### config.mk
export PLATFORM = asap7
export DESIGN_NAME = wide_add_sequencer
export DESIGN_NICKNAME = d
export VERILOG_FILES = /design/src/rtl/wide_add_sequencer.sv
export SDC_FILE = /design/constraint.sdc
export NUM_CORES = 1
export LEC_CHECK = 0
export ABC_AREA = 0
export BUFFER_PORTS_ARGS = -buffer_cell BUFx2_ASAP7_75t_R
export CAP_MARGIN = 20
export CORE_MARGIN = 1.2
export CORE_UTILIZATION = 40
export CORNER = BC
export CTS_BUF_LIST = BUFx4_ASAP7_75t_R BUFx8_ASAP7_75t_R
export CTS_CLUSTER_DIAMETER = 15
export DETAILED_ROUTE_END_ITERATION = 12
export PLACE_DENSITY = 0.64
export SLEW_MARGIN = 10
export SYNTH_ARGS = -nofsm -noshare
export SYNTH_HDL_FRONTEND = slang
export SYNTH_SLANG_ARGS = --single-unit
### constraint.sdc
# times in ps, capacitances in fF
create_clock -name Clock_in -period 1290 [get_ports Clock_in]
set_input_delay 129 -clock Clock_in [delete_from_list [all_inputs] [get_ports Clock_in]]
set_output_delay 129 -clock Clock_in [all_outputs]
set_load 5 [all_outputs]
### src/rtl/wide_add_sequencer.sv
// Wide add/subtract sequencer: steps one 16-bit ripple adder across WORDS slices,
// LSB slice first, with a registered inter-slice carry and a one-cycle Done pulse.
module wide_add_sequencer #(
    parameter int unsigned WORDS = 4
) (
    input  logic                  Clock_in,
    input  logic                  Reset_n_in,
    input  logic                  Start_in,
    input  logic                  Sub_in,
    input  logic                  Clear_in,
    input  logic [16*WORDS-1:0]   A_in,
    input  logic [16*WORDS-1:0]   B_in,
    output logic                  Busy_out,
    output logic                  Done_out,
    output logic [16*WORDS-1:0]   Sum_out,
    output logic                  Carry_out,
    output logic                  Overflow_out
);

    localparam int unsigned W     = 16 * WORDS;
    localparam int unsigned IDX_W = (WORDS > 1) ? $clog2(WORDS) : 1;

    typedef enum logic [1:0] {
        S_IDLE = 2'd0,
        S_RUN  = 2'd1,
        S_DONE = 2'd2
    } state_e;

    state_e                  state_q, state_d;
    logic [IDX_W-1:0]        idx_q, idx_d;
    logic                    carry_q, carry_d;
    logic [WORDS-1:0][15:0]  a_q, a_d;
    logic [WORDS-1:0][15:0]  b_q, b_d;
    logic [WORDS-1:0][15:0]  work_q, work_d;
    logic [W-1:0]            sum_q, sum_d;
    logic                    cout_q, cout_d;
    logic                    ovf_q, ovf_d;

    logic [15:0]             add_sum;
    logic                    add_co;

    // Single shared slice adder, fed by the current slice index.
    Adder_16 u_adder (
        .a_i (a_q[idx_q]),
        .b_i (b_q[idx_q]),
        .c_i (carry_q),
        .s_o (add_sum),
        .c_o (add_co)
    );

    always_ff @(posedge Clock_in or negedge Reset_n_in) begin
        if (!Reset_n_in) begin
            state_q <= S_IDLE;
            idx_q   <= '0;
            carry_q <= 1'b0;
            a_q     <= '0;
            b_q     <= '0;
            work_q  <= '0;
            sum_q   <= '0;
            cout_q  <= 1'b0;
            ovf_q   <= 1'b0;
        end else begin
            state_q <= state_d;
            idx_q   <= idx_d;
            carry_q <= carry_d;
            a_q     <= a_d;
            b_q     <= b_d;
            work_q  <= work_d;
            sum_q   <= sum_d;
            cout_q  <= cout_d;
            ovf_q   <= ovf_d;
        end
    end

    always_comb begin
        state_d = state_q;
        idx_d   = idx_q;
        carry_d = carry_q;
        a_d     = a_q;
        b_d     = b_q;
        work_d  = work_q;
        sum_d   = sum_q;
        cout_d  = cout_q;
        ovf_d   = ovf_q;

        unique case (state_q)
            S_IDLE, S_DONE: begin
                // Clear beats Start; DONE always leaves after one cycle.
                state_d = S_IDLE;
                if (!Clear_in && Start_in) begin
                    a_d     = A_in;
                    b_d     = Sub_in ? ~B_in : B_in;
                    carry_d = Sub_in;
                    idx_d   = '0;
                    work_d  = '0;
                    state_d = S_RUN;
                end
            end
            S_RUN: begin
                if (Clear_in) begin
                    state_d = S_IDLE;
                end else begin
                    work_d[idx_q] = add_sum;
                    carry_d       = add_co;
                    idx_d         = idx_q + IDX_W'(1);
                    if (idx_q == IDX_W'(WORDS - 1)) begin
                        state_d = S_DONE;
                        sum_d   = work_d;
                        cout_d  = add_co;
                        ovf_d   = (a_q[WORDS-1][15] == b_q[WORDS-1][15]) &&
                                  (add_sum[15] != a_q[WORDS-1][15]);
                    end
                end
            end
            default: state_d = S_IDLE;
        endcase
    end

    assign Busy_out     = (state_q == S_RUN);
    assign Done_out     = (state_q == S_DONE);
    assign Sum_out      = sum_q;
    assign Carry_out    = cout_q;
    assign Overflow_out = ovf_q;

endmodule

// 16-bit ripple-carry adder slice.
module Adder_16 (
    input  logic [15:0] a_i,
    input  logic [15:0] b_i,
    input  logic        c_i,
    output logic [15:0] s_o,
    output logic        c_o
);

    logic [16:0] c;

    always_comb begin
        c    = '0;
        s_o  = '0;
        c[0] = c_i;
        for (int i = 0; i < 16; i++) begin
            s_o[i]   = a_i[i] ^ b_i[i] ^ c[i];
            c[i+1]   = (a_i[i] & b_i[i]) | (c[i] & (a_i[i] ^ b_i[i]));
        end
        c_o = c[16];
    end

endmodule

### asap7_excerpts/config.mk
# Some lines of asap7/config.mk
# A value set with ?= is a default, which the design's own settings replace.
export DONT_USE_CELLS          = *x1p*_ASAP7* *xp*_ASAP7*
export DONT_USE_CELLS          += SDF* ICG*
export PLACE_DENSITY ?= 0.60
export MIN_ROUTING_LAYER       ?= M2
export MIN_CLK_ROUTING_LAYER   ?= M4
export MAX_ROUTING_LAYER       ?= M7
### asap7_excerpts/tech.lef
# Some lines of asap7/lef/asap7_tech_1x_201209.lef
LAYER M2
  TYPE ROUTING ;
  DIRECTION HORIZONTAL ;
  WIDTH 0.018 ;
  PITCH 0.045 0.036 ;
END M2
LAYER M3
  TYPE ROUTING ;
  DIRECTION VERTICAL ;
  PITCH 0.036 ;
  WIDTH 0.018 ;
END M3
LAYER M4
  TYPE ROUTING ;
  DIRECTION HORIZONTAL ;
  PITCH 0.048 ;
  WIDTH 0.024 ;
END M4
LAYER M5
  TYPE ROUTING ;
  DIRECTION VERTICAL ;
  PITCH 0.048 ;
  WIDTH 0.024 ;
END M5
LAYER M6
  TYPE ROUTING ;
  DIRECTION HORIZONTAL ;
  PITCH 0.064 ;
  WIDTH 0.032 ;
END M6
LAYER M7
  TYPE ROUTING ;
  DIRECTION VERTICAL ;
  PITCH 0.064 ;
  WIDTH 0.032 ;
  TYPE ROUTING ;
  DIRECTION VERTICAL ;
END M7
# Some lines of asap7/lef/asap7sc7p5t_28_R_1x_220121a.lef
SITE asap7sc7p5t
  CLASS CORE ;
  SIZE 0.054 BY 0.270 ;
END asap7sc7p5t
### asap7_excerpts/setRC.tcl
# Some lines of asap7/setRC.tcl
# Resistance in kohm and capacitance in fF, per um of wire. Final timing uses extracted values instead.
set_layer_rc -layer M2 -resistance 4.62311E-02 -capacitance 1.84542E-01
set_layer_rc -layer M3 -resistance 3.63251E-02 -capacitance 1.53955E-01
set_layer_rc -layer M4 -resistance 2.03083E-02 -capacitance 1.89434E-01
set_layer_rc -layer M5 -resistance 1.93005E-02 -capacitance 1.71593E-01
set_layer_rc -layer M6 -resistance 1.18619E-02 -capacitance 1.76146E-01
set_layer_rc -layer M7 -resistance 1.25311E-02 -capacitance 1.47030E-01
set_wire_rc -signal -resistance 3.23151E-02 -capacitance 1.73323E-01
set_wire_rc -clock -resistance 5.13971E-02 -capacitance 1.44549E-01
### asap7_excerpts/cells.lib
/* Excerpt of the cell library that the flow read, with its values unchanged. Cells: for some kinds
   of gate, the type with the most total area after synthesis (run 1). It also covers part of the
   worst setup path after layout (run 1). Delay tables are given for some arcs of that path. Where
   several tables fit an arc's edges, the slowest sets its delay; tables that set no delay on this
   path are left out. Units and nominal conditions, the same in each file, are given once.
   Everything else is left out. */
/* asap7/lib/NLDM/asap7sc7p5t_AO_RVT_FF_nldm_211120.lib.gz */
library (asap7sc7p5t_AO_RVT_FF_nldm_211120) {
  delay_model : table_lookup;
  capacitive_load_unit (1,ff);
  leakage_power_unit : "1pW";
  time_unit : "1ps";
  voltage_unit : "1V";
  input_threshold_pct_fall : 50;
  input_threshold_pct_rise : 50;
  nom_temperature : 0;
  nom_voltage : 0.77;
  output_threshold_pct_fall : 50;
  output_threshold_pct_rise : 50;
  slew_lower_threshold_pct_fall : 10;
  slew_lower_threshold_pct_rise : 10;
  slew_upper_threshold_pct_fall : 90;
  slew_upper_threshold_pct_rise : 90;
  operating_conditions (PVT_0P77V_0C) {
    process : 1;
    temperature : 0;
    voltage : 0.77;
  }
  cell (AO21x1_ASAP7_75t_R) {
    area : 0.08748;
    leakage_power () {
      value : 82.0151;
    }
    pin (Y) {
      direction : output;
      function : "(A1 * A2) + (B)";
    }
    pin (A1) {
      direction : input;
      capacitance : 0.620008;
    }
    pin (A2) {
      direction : input;
      capacitance : 0.634173;
    }
    pin (B) {
      direction : input;
      capacitance : 0.634463;
    }
  }
}
/* asap7/lib/NLDM/asap7sc7p5t_OA_RVT_FF_nldm_211120.lib.gz */
library (asap7sc7p5t_OA_RVT_FF_nldm_211120) {
  lu_table_template (delay_template_7x7_x1) {
    variable_1 : input_net_transition;
    variable_2 : total_output_net_capacitance;
  }
  cell (OA211x2_ASAP7_75t_R) {
    area : 0.11664;
    pin (Y) {
      direction : output;
      function : "(A1 * B * C) + (A2 * B * C)";
      timing () {
        related_pin : "C";
        timing_sense : positive_unate;
        timing_type : combinational;
        when : "(A1 * A2 * B)";
        cell_fall (delay_template_7x7_x1) {
          index_1 ("5, 10, 20, 40, 80, 160, 320");
          index_2 ("1.44, 2.88, 5.76, 11.52, 23.04, 46.08, 92.16");
          values ( \
            "27.1437, 30.0481, 34.6625, 42.3958, 56.3538, 83.3534, 137.074", \
            "28.6706, 31.5883, 36.2155, 43.9349, 57.895, 84.929, 138.605", \
            "31.9513, 34.8739, 39.486, 47.2416, 61.2327, 88.2592, 141.959", \
            "39.046, 41.9706, 46.5695, 54.2892, 68.2576, 95.2904, 148.977", \
            "51.105, 54.2167, 59.0118, 66.8086, 80.8461, 107.709, 161.442", \
            "68.6112, 72.0345, 77.2663, 85.5249, 99.8177, 126.838, 180.398", \
            "94.7547, 98.6063, 104.514, 113.382, 128.08, 155.176, 208.584" \
          );
        }
      }
    }
    pin (A1) {
      direction : input;
      capacitance : 0.541166;
    }
    pin (A2) {
      direction : input;
      capacitance : 0.570419;
    }
    pin (B) {
      direction : input;
      capacitance : 0.437017;
    }
    pin (C) {
      direction : input;
      capacitance : 0.447261;
    }
  }
  cell (OA21x2_ASAP7_75t_R) {
    area : 0.10206;
    leakage_power () {
      value : 118.393;
    }
    pin (Y) {
      direction : output;
      function : "(A1 * B) + (A2 * B)";
    }
    pin (A1) {
      direction : input;
      capacitance : 0.618357;
    }
    pin (A2) {
      direction : input;
      capacitance : 0.64849;
    }
    pin (B) {
      direction : input;
      capacitance : 0.636321;
    }
  }
}
/* asap7/lib/NLDM/asap7sc7p5t_SIMPLE_RVT_FF_nldm_211120.lib.gz */
library (asap7sc7p5t_SIMPLE_RVT_FF_nldm_250407) {
  lu_table_template (delay_template_7x7) {
    variable_1 : input_net_transition;
    variable_2 : total_output_net_capacitance;
  }
  cell (FAx1_ASAP7_75t_R) {
    area : 0.20412;
    pin (CON) {
      direction : output;
      function : "(!A * !B) + (!A * !CI) + (!B * !CI)";
    }
    pin (SN) {
      direction : output;
      function : "(A * B * !CI) + (A * !B * CI) + (!A * B * CI) + (!A * !B * !CI)";
      timing () {
        related_pin : "CI";
        timing_sense : positive_unate;
        timing_type : combinational;
        when : "(!A * B)";
        cell_fall (delay_template_7x7) {
          index_1 ("5, 10, 20, 40, 80, 160, 320");
          index_2 ("0.72, 1.44, 2.88, 5.76, 11.52, 23.04, 46.08");
          values ( \
            "26.2513, 35.3848, 53.402, 89.0951, 160.297, 302.656, 587.313", \
            "27.638, 36.8233, 54.9027, 90.6886, 161.961, 304.28, 588.675", \
            "30.5261, 39.8049, 57.9584, 93.8075, 165.103, 307.413, 591.867", \
            "35.7476, 45.6047, 64.1416, 100.149, 171.524, 313.858, 598.42", \
            "43.4081, 54.8763, 75.4232, 112.767, 184.471, 326.955, 611.678", \
            "54.2142, 67.8727, 92.079, 134.595, 209.984, 353.174, 637.708", \
            "69.7499, 86.1384, 115.123, 165.58, 252.409, 404.132, 690.442" \
          );
        }
      }
    }
    pin (A) {
      direction : input;
      capacitance : 2.04328;
    }
    pin (B) {
      direction : input;
      capacitance : 2.24198;
    }
    pin (CI) {
      direction : input;
      capacitance : 1.65129;
    }
  }
  cell (NAND2x1_ASAP7_75t_R) {
    area : 0.08748;
    cell_leakage_power : 73.0228;
    leakage_power () {
      value : 73.0228;
    }
    pin (Y) {
      direction : output;
      function : "(!A) + (!B)";
    }
    pin (A) {
      direction : input;
      capacitance : 1.07898;
    }
    pin (B) {
      direction : input;
      capacitance : 1.08055;
    }
  }
  cell (OR4x1_ASAP7_75t_R) {
    area : 0.10206;
    pin (Y) {
      direction : output;
      function : "(A) + (B) + (C) + (D)";
      timing () {
        related_pin : "D";
        timing_sense : positive_unate;
        timing_type : combinational;
        cell_rise (delay_template_7x7) {
          index_1 ("5, 10, 20, 40, 80, 160, 320");
          index_2 ("0.72, 1.44, 2.88, 5.76, 11.52, 23.04, 46.08");
          values ( \
            "11.205, 13.3716, 17.3711, 25.0677, 40.2471, 70.4625, 130.813", \
            "12.7624, 14.9229, 18.9127, 26.6215, 41.805, 72.0276, 132.378", \
            "15.2743, 17.4383, 21.4374, 29.1471, 44.3369, 74.5589, 134.913", \
            "18.5826, 20.7559, 24.7606, 32.5148, 47.7255, 77.966, 138.32", \
            "22.7014, 24.9318, 28.9348, 36.6287, 51.8867, 82.1973, 142.557", \
            "27.4306, 29.745, 33.8387, 41.4989, 56.7072, 87.0319, 147.457", \
            "31.9577, 34.7059, 39.0258, 46.7442, 61.9742, 92.276, 152.754" \
          );
        }
      }
    }
    pin (A) {
      direction : input;
      capacitance : 0.65693;
    }
    pin (B) {
      direction : input;
      capacitance : 0.613645;
    }
    pin (C) {
      direction : input;
      capacitance : 0.612334;
    }
    pin (D) {
      direction : input;
      capacitance : 0.630443;
    }
  }
}
/* asap7/lib/NLDM/asap7sc7p5t_SEQ_RVT_FF_nldm_220123.lib */
library (asap7sc7p5t_SEQ_RVT_FF_nldm_220123) {
  cell (DFFASRHQNx1_ASAP7_75t_R) {
    area : 0.37908;
    leakage_power () {
      value : 190.671;
    }
    pin (QN) {
      direction : output;
      function : "IQN";
    }
    pin (CLK) {
      direction : input;
      capacitance : 0.503152;
    }
    pin (D) {
      direction : input;
      capacitance : 0.623429;
    }
    pin (RESETN) {
      direction : input;
      capacitance : 0.802909;
    }
    pin (SETN) {
      direction : input;
      capacitance : 1.16446;
    }
    ff (IQN,IQNN) {
      clear : "!SETN";
      clocked_on : "CLK";
      next_state : "!D";
      preset : "!RESETN";
    }
  }
}
### Cells and area after synthesis (run 1), for the excerpt's cell types

Cells by type:

| cell type | number | area of all instances (µm²) |
|---|---|---|
| DFFASRHQNx1 | 247 | 93.633 |
| AO21x1 | 165 | 14.434 |
| OA21x2 | 130 | 13.268 |
| NAND2x1 | 132 | 11.547 |
| OA211x2 | 35 | 4.082 |
| FAx1 | 16 | 3.266 |
| OR4x1 | 1 | 0.102 |
| other types (19) | 489 | 42.821 |
| all cells | 1215 | 183.154 |

### Cell delays on the worst setup path of the routed design (run 1)

With extracted wires. A load is pins plus wire; the timer also models wire resistance, so a delay can differ from the table's value at that load.

| launch | value |
|---|---|
| path type | register -> register |
| launch clock arrival | 64.0 ps |

Arc by arc:

| cell type | pins | transitions | input wire delay (ps) | input transition (ps) | fanout | load (fF) | cell delay (ps) | arrival at the output (ps) |
|---|---|---|---|---|---|---|---|---|
| DFFASRHQNx1 | CLK -> QN | rise -> rise | 0.0 | 11.8 | 38 | 30.26 | 121.5 | 185.5 |
| INVx1 | A -> Y | rise -> fall | 4.0 | 196.4 | 35 | 22.14 | 104.4 | 293.9 |
| OA211x2 | C -> Y | fall -> fall | 3.5 | 163.8 | 1 | 0.89 | 67.9 | 365.3 |
| AO21x1 | B -> Y | fall -> fall | 0.1 | 14.4 | 1 | 2.43 | 21.7 | 387.0 |
| FAx1 | B -> CON | fall -> rise | 0.3 | 18.1 | 1 | 0.71 | 18.6 | 405.9 |
| INVx1 | A -> Y | rise -> fall | 0.0 | 25.6 | 1 | 2.14 | 13.1 | 419.1 |
| FAx1 | A -> CON | fall -> rise | 0.2 | 16.9 | 1 | 0.74 | 17.2 | 436.4 |
| INVx1 | A -> Y | rise -> fall | 0.0 | 25.9 | 1 | 2.12 | 13.1 | 449.6 |
| FAx1 | A -> CON | fall -> rise | 0.1 | 16.8 | 1 | 0.72 | 17.1 | 466.8 |
| INVx1 | A -> Y | rise -> fall | 0.0 | 25.9 | 1 | 2.18 | 13.3 | 480.2 |
| FAx1 | A -> CON | fall -> rise | 0.2 | 17.1 | 1 | 0.73 | 17.2 | 497.5 |
| INVx1 | A -> Y | rise -> fall | 0.0 | 25.9 | 1 | 2.18 | 13.3 | 510.8 |
| [... 15 more ...] | - | - | - | - | - | - | - | - |
| INVx1 | A -> Y | rise -> fall | 0.0 | 26.9 | 1 | 2.08 | 13.2 | 756.5 |
| FAx1 | A -> CON | fall -> rise | 0.1 | 16.9 | 1 | 0.72 | 17.1 | 773.8 |
| INVx1 | A -> Y | rise -> fall | 0.0 | 27.0 | 1 | 1.70 | 12.0 | 785.7 |
| FAx1 | CI -> CON | fall -> rise | 0.1 | 15.0 | 1 | 0.72 | 16.5 | 802.3 |
| INVx1 | A -> Y | rise -> fall | 0.0 | 26.8 | 1 | 2.09 | 13.2 | 815.5 |
| FAx1 | A -> CON | fall -> rise | 0.1 | 16.9 | 1 | 0.81 | 17.6 | 833.2 |
| INVx1 | A -> Y | rise -> fall | 0.1 | 28.3 | 1 | 1.84 | 12.6 | 845.8 |
| FAx1 | CI -> SN | fall -> fall | 0.1 | 16.0 | 6 | 6.79 | 103.1 | 949.1 |
| INVx1 | A -> Y | fall -> rise | 0.4 | 135.6 | 1 | 0.68 | 19.2 | 968.8 |
| AND3x1 | C -> Y | rise -> rise | 0.0 | 24.0 | 1 | 0.68 | 19.2 | 988.0 |
| OR4x1 | D -> Y | rise -> rise | 0.1 | 9.0 | 1 | 0.76 | 12.5 | 1000.6 |
| OA21x2 | B -> Y | rise -> rise | 0.1 | 7.6 | 1 | 0.67 | 15.3 | 1016.0 |

| end of the path | value |
|---|---|
| arrival | 1016.0 ps |
| required time | 1339.6 ps |
| slack | 323.6 ps |

==> key figures, run 1 <==
Critical path
  • Slowest cell on crit path: DFFASRHQNx1
  • Type of origin of the critical path: flop
  • Setup crit end kind: flop
  • CP arrival: 1016 ps
  • Kind of critical path: flop to flop
  • Most used cell, CP: INVx1
  • Crit-path max FO: 38
  • Worst Path Required: 1340 ps
  • Slowest cell delay on critical path: 122 ps

Synth
  • Main flop type after synthesis: DFFASRHQNx1
  • Synth area leaders: DFFASRHQNx1 (51%), AO21x1 (7.9%), OA21x2 (7.2%)
  • Seq/Total Area, Yosys: 0.5112
  • Yosys cell types: 26
  • Register bit total from synthesis: 247
  • Largest area contributor in the netlist: DFFASRHQNx1
  • Post-Syn Instances: 1215
  • Yosys top cell area share: 0.5112
  • Synth warn: 1
  • Most common cell in the netlist: DFFASRHQNx1
  • Commonest cells post-synth: DFFASRHQNx1 (247), AO21x1 (165), INVx1 (153), NAND2x1 (132), OA21x2 (130)
  • Synthesized area: 183.2 um^2
  • Ys async rst share: 1.000
  • Avg Cell Area, Syn: 0.1507 um^2

Timing
  • Final period util: 0.7492
  • Final hold vios: 0
  • Max-slew headroom: -0.2072
  • Final Max Tran Viols: 49
  • Fmax achieved: 1.035 GHz
  • Clock Skew: 4.796 ps
  • Hold_ws: 40.47 ps
  • Endpoints failing setup: 0
  • Period minus WS final: 966.4 ps
  • RSZ-0062 raised after global routing: false
  • Setup TNS: 0 ps
  • Slew @ Worst Pin: 386.3 ps

Routing
  • DRC: 0
  • M2 wire length: 1632 um
  • Initial DRT Pass Iterations: 4
  • 1st-iter DRT viols: 379
  • Routed WL per cell: 2.435 um
  • Via-per-instance ratio: 6.953
  • Total Wirelength: 4310 um
  • Detail Route Antenna Nets: 0
  • DR WL M4: 462 um
  • Via count: 12310
  • Routed wl M3: 2053 um

Clocking
  • CTS clock-pin slew for the worst setup and hold paths: 12 ps
  • Worst skew pair latency: 64 ps
  • CTS Buffer Depth: 3
  • CTS tree: done
  • Post-CTS repair timing setup buffer count: 0
  • Total CTS buffers: 28
  • H-tree Lvls: 1
  • Post-CTS sizing: 0
  • Hold-fix buffers, CTS: 0
  • Sink Count: 247
  • Clock root buffer: BUFx8

Power and ir drop
  • Final Power: 1.384 mW
  • VDD IR max: 2.684 mV
  • Static leakage: 100.7 nW
  • Power per Cell Area: 6472 mW/mm^2

Finish
  • Share of layout cells above drive strength 1: 0.3098
  • Fill count: 2304
  • Antenna cells: 0
  • Multi-input logic area: 74.26 um^2
  • Area grow syn2layout: 16.76%
  • Fin nets: 1743
  • Seq. cell area: 93.63 um^2
  • Post-route cell area: 213.9 um^2

Floorplanning
  • Core footprint: 449.2 um^2
  • Die ar.: 566.3 um^2
  • Die width: 23.80 um
  • Starting Density: 0.4077
  • Die Span Y: 23.80 um
  • Row count: 78
  • IO Pins: 201

Place
  • Port Buffers: 200
  • Placed Area: 205.4 um^2
  • HPWL after DPL: 3091 um
  • Gpl congestion: 0.5746

Outcome
  • Outcome: finished with violations
  • Violated checks: slew limit

Global route
  • Global-route wire length before repair: 6405 um
  • Largest net degree at the start of global routing: 133
  • Overall Global Routing Usage: 0.08963
  • Vias in the first global route: 10990
  • Total grt overflow: 0

Hold path
  • Tightest Hold Check Type: flop to flop

Job
  • Max_cap viols: 0
[path summary, 6_finish.rpt]
path,start,end,slack [ps],cells after the start
max in group asynchronous,Reset_n_in,Sum_out[23],1085,3
worst max register to register,idx_q[1],Overflow_out,324,38
worst max-delay path,idx_q[1],Overflow_out,324,38
worst min register to register,work_q[21],work_q[21],40,1
min in group asynchronous,Reset_n_in,Sum_out[7],70,1
worst min-delay path,work_q[21],work_q[21],40,1
[layout make-up]
cell class	count	share of cell area
clock buffer	46	0.03525
clock inverter	4	0.001159
inverter	155	0.03197
multi-input combinational	706	0.3472
sequential	247	0.4378
tap	156	0.02127
tie	247	0.05052
timing repair buffer	209	0.07479
[through the flow]
step                cells  worst slack (ps)    util
finish               1770             323.6  0.4761
global route         1770             276.5  0.4761
CTS                  1768             325.1  0.4747
detailed placement   1718             330.7  0.4573
global placement     1718             335.3  0.4573
floorplan            1461             574.7       -
[worst max-delay path, delay by kind of cell (launching register included)]
kind / cells / cell delay (ps)
fa+ha+maj: 16 / 363
buf+inv: 17 / 320
simple gates: 2 / 32
flops: 1 / 122
compound gates: 3 / 105
[logic make-up after synthesis]
kind of cell	after synthesis	synth area share
buffers and inverters	261	0.08343
other	1	0.0002388
adders and majority gates	16	0.01783
and+or+nand+nor	246	0.1182
AOI/OAI and AO/OA	380	0.2130
DFF	247	0.5112
xor gates and xnor gates	64	0.05604
[power by group]
part | internal [mW] | switching, mW
Clock | 0.149 | 0.102
Sequential | 0.390 | 0.0627
Combinational | 0.260 | 0.419
Total | 0.800 | 0.584
[layer usage]
metal	GRT usage	share of wire	vias to the layer above
M7	0	0	-
M6	0	0	2
M5	0.02082	0.037	4
M4	0.02531	0.11	145
M3	0.1788	0.48	833
M2	0.2153	0.38	6931
M1	-	-	4392
[cell usage in the layout, fill, tap and decap left out, types with 4 or more instances in the layout]
master	synthesis	routed
OAI22x1	48	48
OA211x2	35	35
BUFx3	15	5
OA21x2	130	130
AO21x1	165	165
DFFASRHQNx1	247	247
AND2x2	7	7
NAND2x1	132	131
BUFx4	0	7
BUFx8	0	39
BUFx2	87	199
INVx2	1	4
AND3x1	36	36
TIEHIx1	1	247
FAx1	16	16
NOR2x1	65	65
INVx1	153	153
XOR2x2	64	64
[state kept, by name, summed over array words and instances, names as in the netlist]
name	flops
b_q	64
work_q	48
carry_q	1
a_q	64
Carry_out	1
state_q	2
Sum_out	64
Overflow_out	1
idx_q	2
(Power assumes the default switching activity.)
==> run 2, diff against run 1 <==
- clock period: 1290 -> 950 ps (I/O delays scaled with it)
==> run 2 against run 1 <==
Effect of this change:
- the run now ends clean
- global-route usage decreased by 0.066 points
- non-clock buffer count increased by 6
- die area unchanged
- cell area increased by 0.25%
- critical endpoint unchanged
- largest cell class unchanged
==> key figures, run 2 (synthesis gave the netlist of run 1 again) <==
Outcome
  • Outcome: complete, no violations

Timing
  • Clock Skew: 5.295 ps
  • Endpoints failing setup: 0
  • Final hold vios: 0
  • Fmax achieved: 1.300 GHz
  • Max-slew headroom: 0.2441
  • Final Max Tran Viols: 0
  • Final period util: 0.8096
  • Slew @ Worst Pin: 241.9 ps
  • Hold_ws: 33.14 ps
  • RSZ-0062 raised after global routing: false
  • Setup TNS: 0 ps
  • Period minus WS final: 769.1 ps

Floorplanning
  • Die width: 23.80 um
  • Starting Density: 0.4077
  • Die ar.: 566.3 um^2
  • Row count: 78
  • Die Span Y: 23.80 um
  • IO Pins: 201
  • Core footprint: 449.2 um^2

Clocking
  • Clock root buffer: BUFx8
  • Worst skew pair latency: 65 ps
  • H-tree Lvls: 1
  • CTS clock-pin slew for the worst setup and hold paths: 13 ps
  • CTS tree: done
  • CTS Buffer Depth: 3
  • Post-CTS repair timing setup buffer count: 0
  • Post-CTS sizing: 0
  • Sink Count: 247
  • Total CTS buffers: 28
  • Hold-fix buffers, CTS: 0

Hold path
  • Tightest Hold Check Type: primary input to async pin

Power and ir drop
  • Combinational power share: 0.499
  • Reg power frac: 0.321
  • Int Pwr: 1.097 mW
  • Power per Cell Area: 8857 mW/mm^2
  • Clock power frac: 0.180
  • VDD IR max: 4.216 mV
  • Static leakage: 101.4 nW
  • Switching portion of total power: 0.4222
  • P_sw: 0.8017 mW

Critical path
  • Slowest cell delay on critical path: 98 ps
  • Setup crit end kind: flop
  • Slowest cell on crit path: DFFASRHQNx1
  • CP arrival: 818 ps
  • Kind of critical path: flop to flop
  • Crit-path max FO: 43
  • Reg2reg end: Overflow_out
  • Worst Path Required: 999 ps
  • Type of origin of the critical path: flop
  • Flop-to-flop setup slack: 181 ps
  • R2R depth: 38
  • RR Startpoint: idx_q[0]

Finish
  • Share of layout cells above drive strength 1: 0.3123
  • Fin nets: 1749
  • Seq. cell area: 93.63 um^2
  • Multi-input logic area: 74.26 um^2
  • Most frequent cells in the layout: DFFASRHQNx1 (247), TIEHIx1 (247), BUFx2 (199), AO21x1 (165), INVx1 (153)
  • Area grow syn2layout: 17.06%
  • Antenna cells: 0
  • Fill count: 2322

Routing
  • DR WL M4: 433 um
  • Via-per-instance ratio: 6.903
  • DRC: 0
  • Routed wl M3: 2040 um
  • 1st-iter DRT viols: 400
  • Via count: 12260
  • Routed WL per cell: 2.389 um
  • Detail Route Antenna Nets: 0
  • Initial DRT Pass Iterations: 4
  • Total Wirelength: 4243 um
  • M2 wire length: 1602 um

Global route
  • Vias in the first global route: 11110
  • Overall Global Routing Usage: 0.08897
  • Total grt overflow: 0
  • Global-route wire length before repair: 6360 um
  • Largest net degree at the start of global routing: 131

Job
  • Max_cap viols: 0

Place
  • Port Buffers: 200
  • HPWL after DPL: 3080 um
  • Gpl congestion: 0.5672
-- run 2: cell types whose count changed in the layout (fill, tap and decap cells not counted), sizes merged --
| cell | change |
|---|---|
| BUF | +6 |
-- run 2: how the worst max path moves through the flow --
stage	start	slack [ps]	to	cells after the start
final	idx_q[0]	181	Overflow_out	38
after global routing	idx_q[0]	143	Overflow_out	38
after CTS	idx_q[0]	181	Overflow_out	38
after detailed placement	idx_q[0]	186	Overflow_out	38
after global placement	idx_q[0]	191	Overflow_out	38
after floorplan	idx_q[0]	235	Overflow_out	42
-- run 2: power groups by stage --
stage | sequential (mW) | combinational, mW | clock, mW
global placement | 0.617 | 0.940 | 0
finish | 0.609 | 0.947 | 0.342
floorplan | 0.603 | 0.804 | 0
global route | 0.616 | 0.983 | 0.359
detailed placement | 0.618 | 0.945 | 0
CTS | 0.610 | 0.947 | 0.346
-- run 2: worst max-delay path, delay by kind of cell (launching register included) --
kind	cells	cell delay, ps
fa+ha+maj	15	277
buf+inv	17	274
flops	1	98
compound gates	3	51
simple gates	3	46
-- run 2: through the flow --
step                worst slack (ps)  area [um^2]  std cells  power, mW    util
floorplan                      234.7        193.9       1461      1.407       -
global placement               190.7        206.0       1724      1.557  0.4585
detailed placement             185.7        206.0       1724      1.562  0.4585
CTS                            180.6        213.8       1774      1.903  0.4759
global route                   142.6        214.4       1776      1.959  0.4773
finish                         180.9        214.4       1776      1.899  0.4773
-- run 2: cell type report --
type,instances,area share
multi-input cells,706,0.3463
clock buffers,46,0.03516
repair buffers,215,0.07705
inverters,155,0.03189
clock inverters,4,0.001224
well taps,156,0.02122
flip-flops and latches,247,0.4367
tie cells,247,0.05039
-- run 2: metal layers --
layer	track usage	part of all wire
M7	0	0
M6	0	0
M5	0.02131	0.039
M4	0.02395	0.10
M3	0.1773	0.48
M2	0.2145	0.38
==> run 3, diff against run 2 <==
- PLACE_DENSITY: 0.64 -> 0.66
- clock period: 950 -> 620 ps (I/O delays scaled with it)
==> run 3 against run 2 <==
Effect of this change:
- the flow now finishes with violations (setup timing)
- critical path depth grew 2
- sequential share of layout area down 0.66 points
- final cell count up 2.1%
- setup slack lost 230 ps
- clock power is 39% higher
- die area unchanged
- sequential power up 52%
- via count rose by 0.76%
==> key figures, run 3 (synthesis gave the netlist of run 1 again) <==
Outcome
  • Outcome: finished with violations
  • Violated checks: setup timing

Critical path
  • Crit-path max FO: 5
  • Slowest cell on crit path: DFFASRHQNx1
  • Kind of critical path: flop to flop
  • R2R depth: 40
  • RR Startpoint: idx_q[0]
  • Type of origin of the critical path: flop
  • CP arrival: 724 ps
  • Slowest cell delay on critical path: 48 ps
  • Setup crit end kind: flop
  • Most used cell, CP: FAx1
  • Worst Path Required: 670 ps
  • Flop-to-flop setup slack: -54 ps
  • Reg2reg end: Overflow_out

Clocking
  • Sink Count: 247
  • Hold-fix buffers, CTS: 0
  • CTS tree: done
  • Clock root buffer: BUFx8
  • CTS Buffer Depth: 3
  • Total CTS buffers: 29
  • H-tree Lvls: 1
  • Worst skew pair latency: 67 ps
  • CTS clock-pin slew for the worst setup and hold paths: 11 ps

Floorplanning
  • Die width: 23.80 um
  • Starting Density: 0.4077
  • IO Pins: 201
  • Core footprint: 449.2 um^2
  • Die ar.: 566.3 um^2
  • Die Span Y: 23.80 um
  • Row count: 78

Global route
  • Total grt overflow: 0
  • Global-route wire length before repair: 6284 um
  • Overall Global Routing Usage: 0.08753
  • Vias in the first global route: 11010
  • Largest net degree at the start of global routing: 133

Finish
  • Area grow syn2layout: 18.84%
  • Post-route cell area: 217.7 um^2
  • Antenna cells: 0
  • Most frequent cells in the layout: DFFASRHQNx1 (247), TIEHIx1 (247), BUFx2 (199), AO21x1 (165), INVx1 (151)
  • Share of layout cells above drive strength 1: 0.3293
  • Fin nets: 1790
  • Post-Layout Cell Count: 1814

Power and ir drop
  • Switching portion of total power: 0.4099
  • Power per Cell Area: 14060 mW/mm^2
  • Reg power frac: 0.303
  • Int Pwr: 1.806 mW
  • P_sw: 1.255 mW
  • VDD IR max: 6.525 mV
  • Clock power frac: 0.155
  • Final Power: 3.061 mW
  • Combinational power share: 0.542
  • Static leakage: 104.4 nW

Routing
  • Detail Route Antenna Nets: 0
  • DRC: 0
  • 1st-iter DRT viols: 425
  • Initial DRT Pass Iterations: 4
  • Routed WL per cell: 2.321 um
  • Via count: 12350
  • Via-per-instance ratio: 6.810
  • Total Wirelength: 4211 um

Place
  • Setup slack after placement: -81.70 ps
  • Placed cell count: 1756
  • Port Buffers: 200
  • Gpl congestion: 0.5709
  • HPWL after DPL: 3081 um
  • Placed Area: 209.0 um^2

Timing
  • Fmax achieved: 1.484 GHz
  • Final period util: 1.087
  • Clock Skew: 6.440 ps
  • Endpoints failing setup: 7
  • Final Max Tran Viols: 0
  • RSZ-0062 raised after global routing: true
  • Final Worst Setup Slack: -53.96 ps
  • Slew @ Worst Pin: 239.4 ps
  • Setup TNS: -226.4 ps
  • Final hold vios: 0
  • Max-slew headroom: 0.2517
  • Period minus WS final: 674.0 ps

Hold path
  • Tightest Hold Check Type: primary input to async pin

Job
  • Max_cap viols: 0
[run 3: changes by cell type in the layout (fill, tap and decap cells not counted), sizes merged]
cell,before,now
BUF,261,294
INV,159,164
[run 3: power groups by stage]
stage	sequential, mW	clock [mW]	combinational [mW]
finish	0.928	0.474	1.66
global route	0.938	0.498	1.73
CTS	0.929	0.478	1.60
detailed placement	0.940	0	1.58
global placement	0.939	0	1.57
floorplan	0.924	0	1.25
[run 3: per-layer routing]
metal  up-vias  wire length (um)  global-route usage
M1        4483                 -                   -
M2        6931              1569              0.2063
M3         770              2024              0.1739
M4         165               392             0.02176
M5           4               223             0.02854
M6           0                 0                   0
M7           -                 0                   0
[run 3: worst max path at each step]
stage	start	endpoint	slack, ps	depth (start not counted)
floorplan	idx_q[0]	Overflow_out	-49	41
global placement	idx_q[0]	Overflow_out	-72	38
detailed placement	idx_q[0]	Overflow_out	-82	38
CTS	idx_q[0]	Overflow_out	-58	39
global route	idx_q[0]	Overflow_out	-86	40
finish	idx_q[0]	Overflow_out	-54	40
[run 3: cell type report]
type                    instances  area [um^2]
inverters                     155        6.911
clock inverters                 9       0.5832
fillers                      2320        231.5
repair buffers                255        20.69
multi-input cells             706        74.26
well taps                     156        4.549
tie cells                     247        10.80
flip-flops and latches        247        93.63
clock buffers                  39        6.240
[run 3: critical path: cells and delay by family (launching register included)]
family          cells  cell delay [ps]
fa+ha+maj          16              289
buf+inv            18              224
compound gates      3               61
flops               1               48
simple gates        3               35
[run 3: what timing repair did]
item | CTS | global route
resized for setup | 2 | 5
pin swaps | 1 | 3
setup endpoints to repair | 8 | 12
setup buffers | 1 | 6
[run 3: through the flow]
stage	utilization	hold WS (ps)
2_1_floorplan	-	38.93
3_3_place_gp	0.4653	40.11
3_5_place_dp	0.4653	40.03
4_1_cts	0.4809	4.876
5_1_grt	0.4846	3.964
6_report	0.4846	5.664
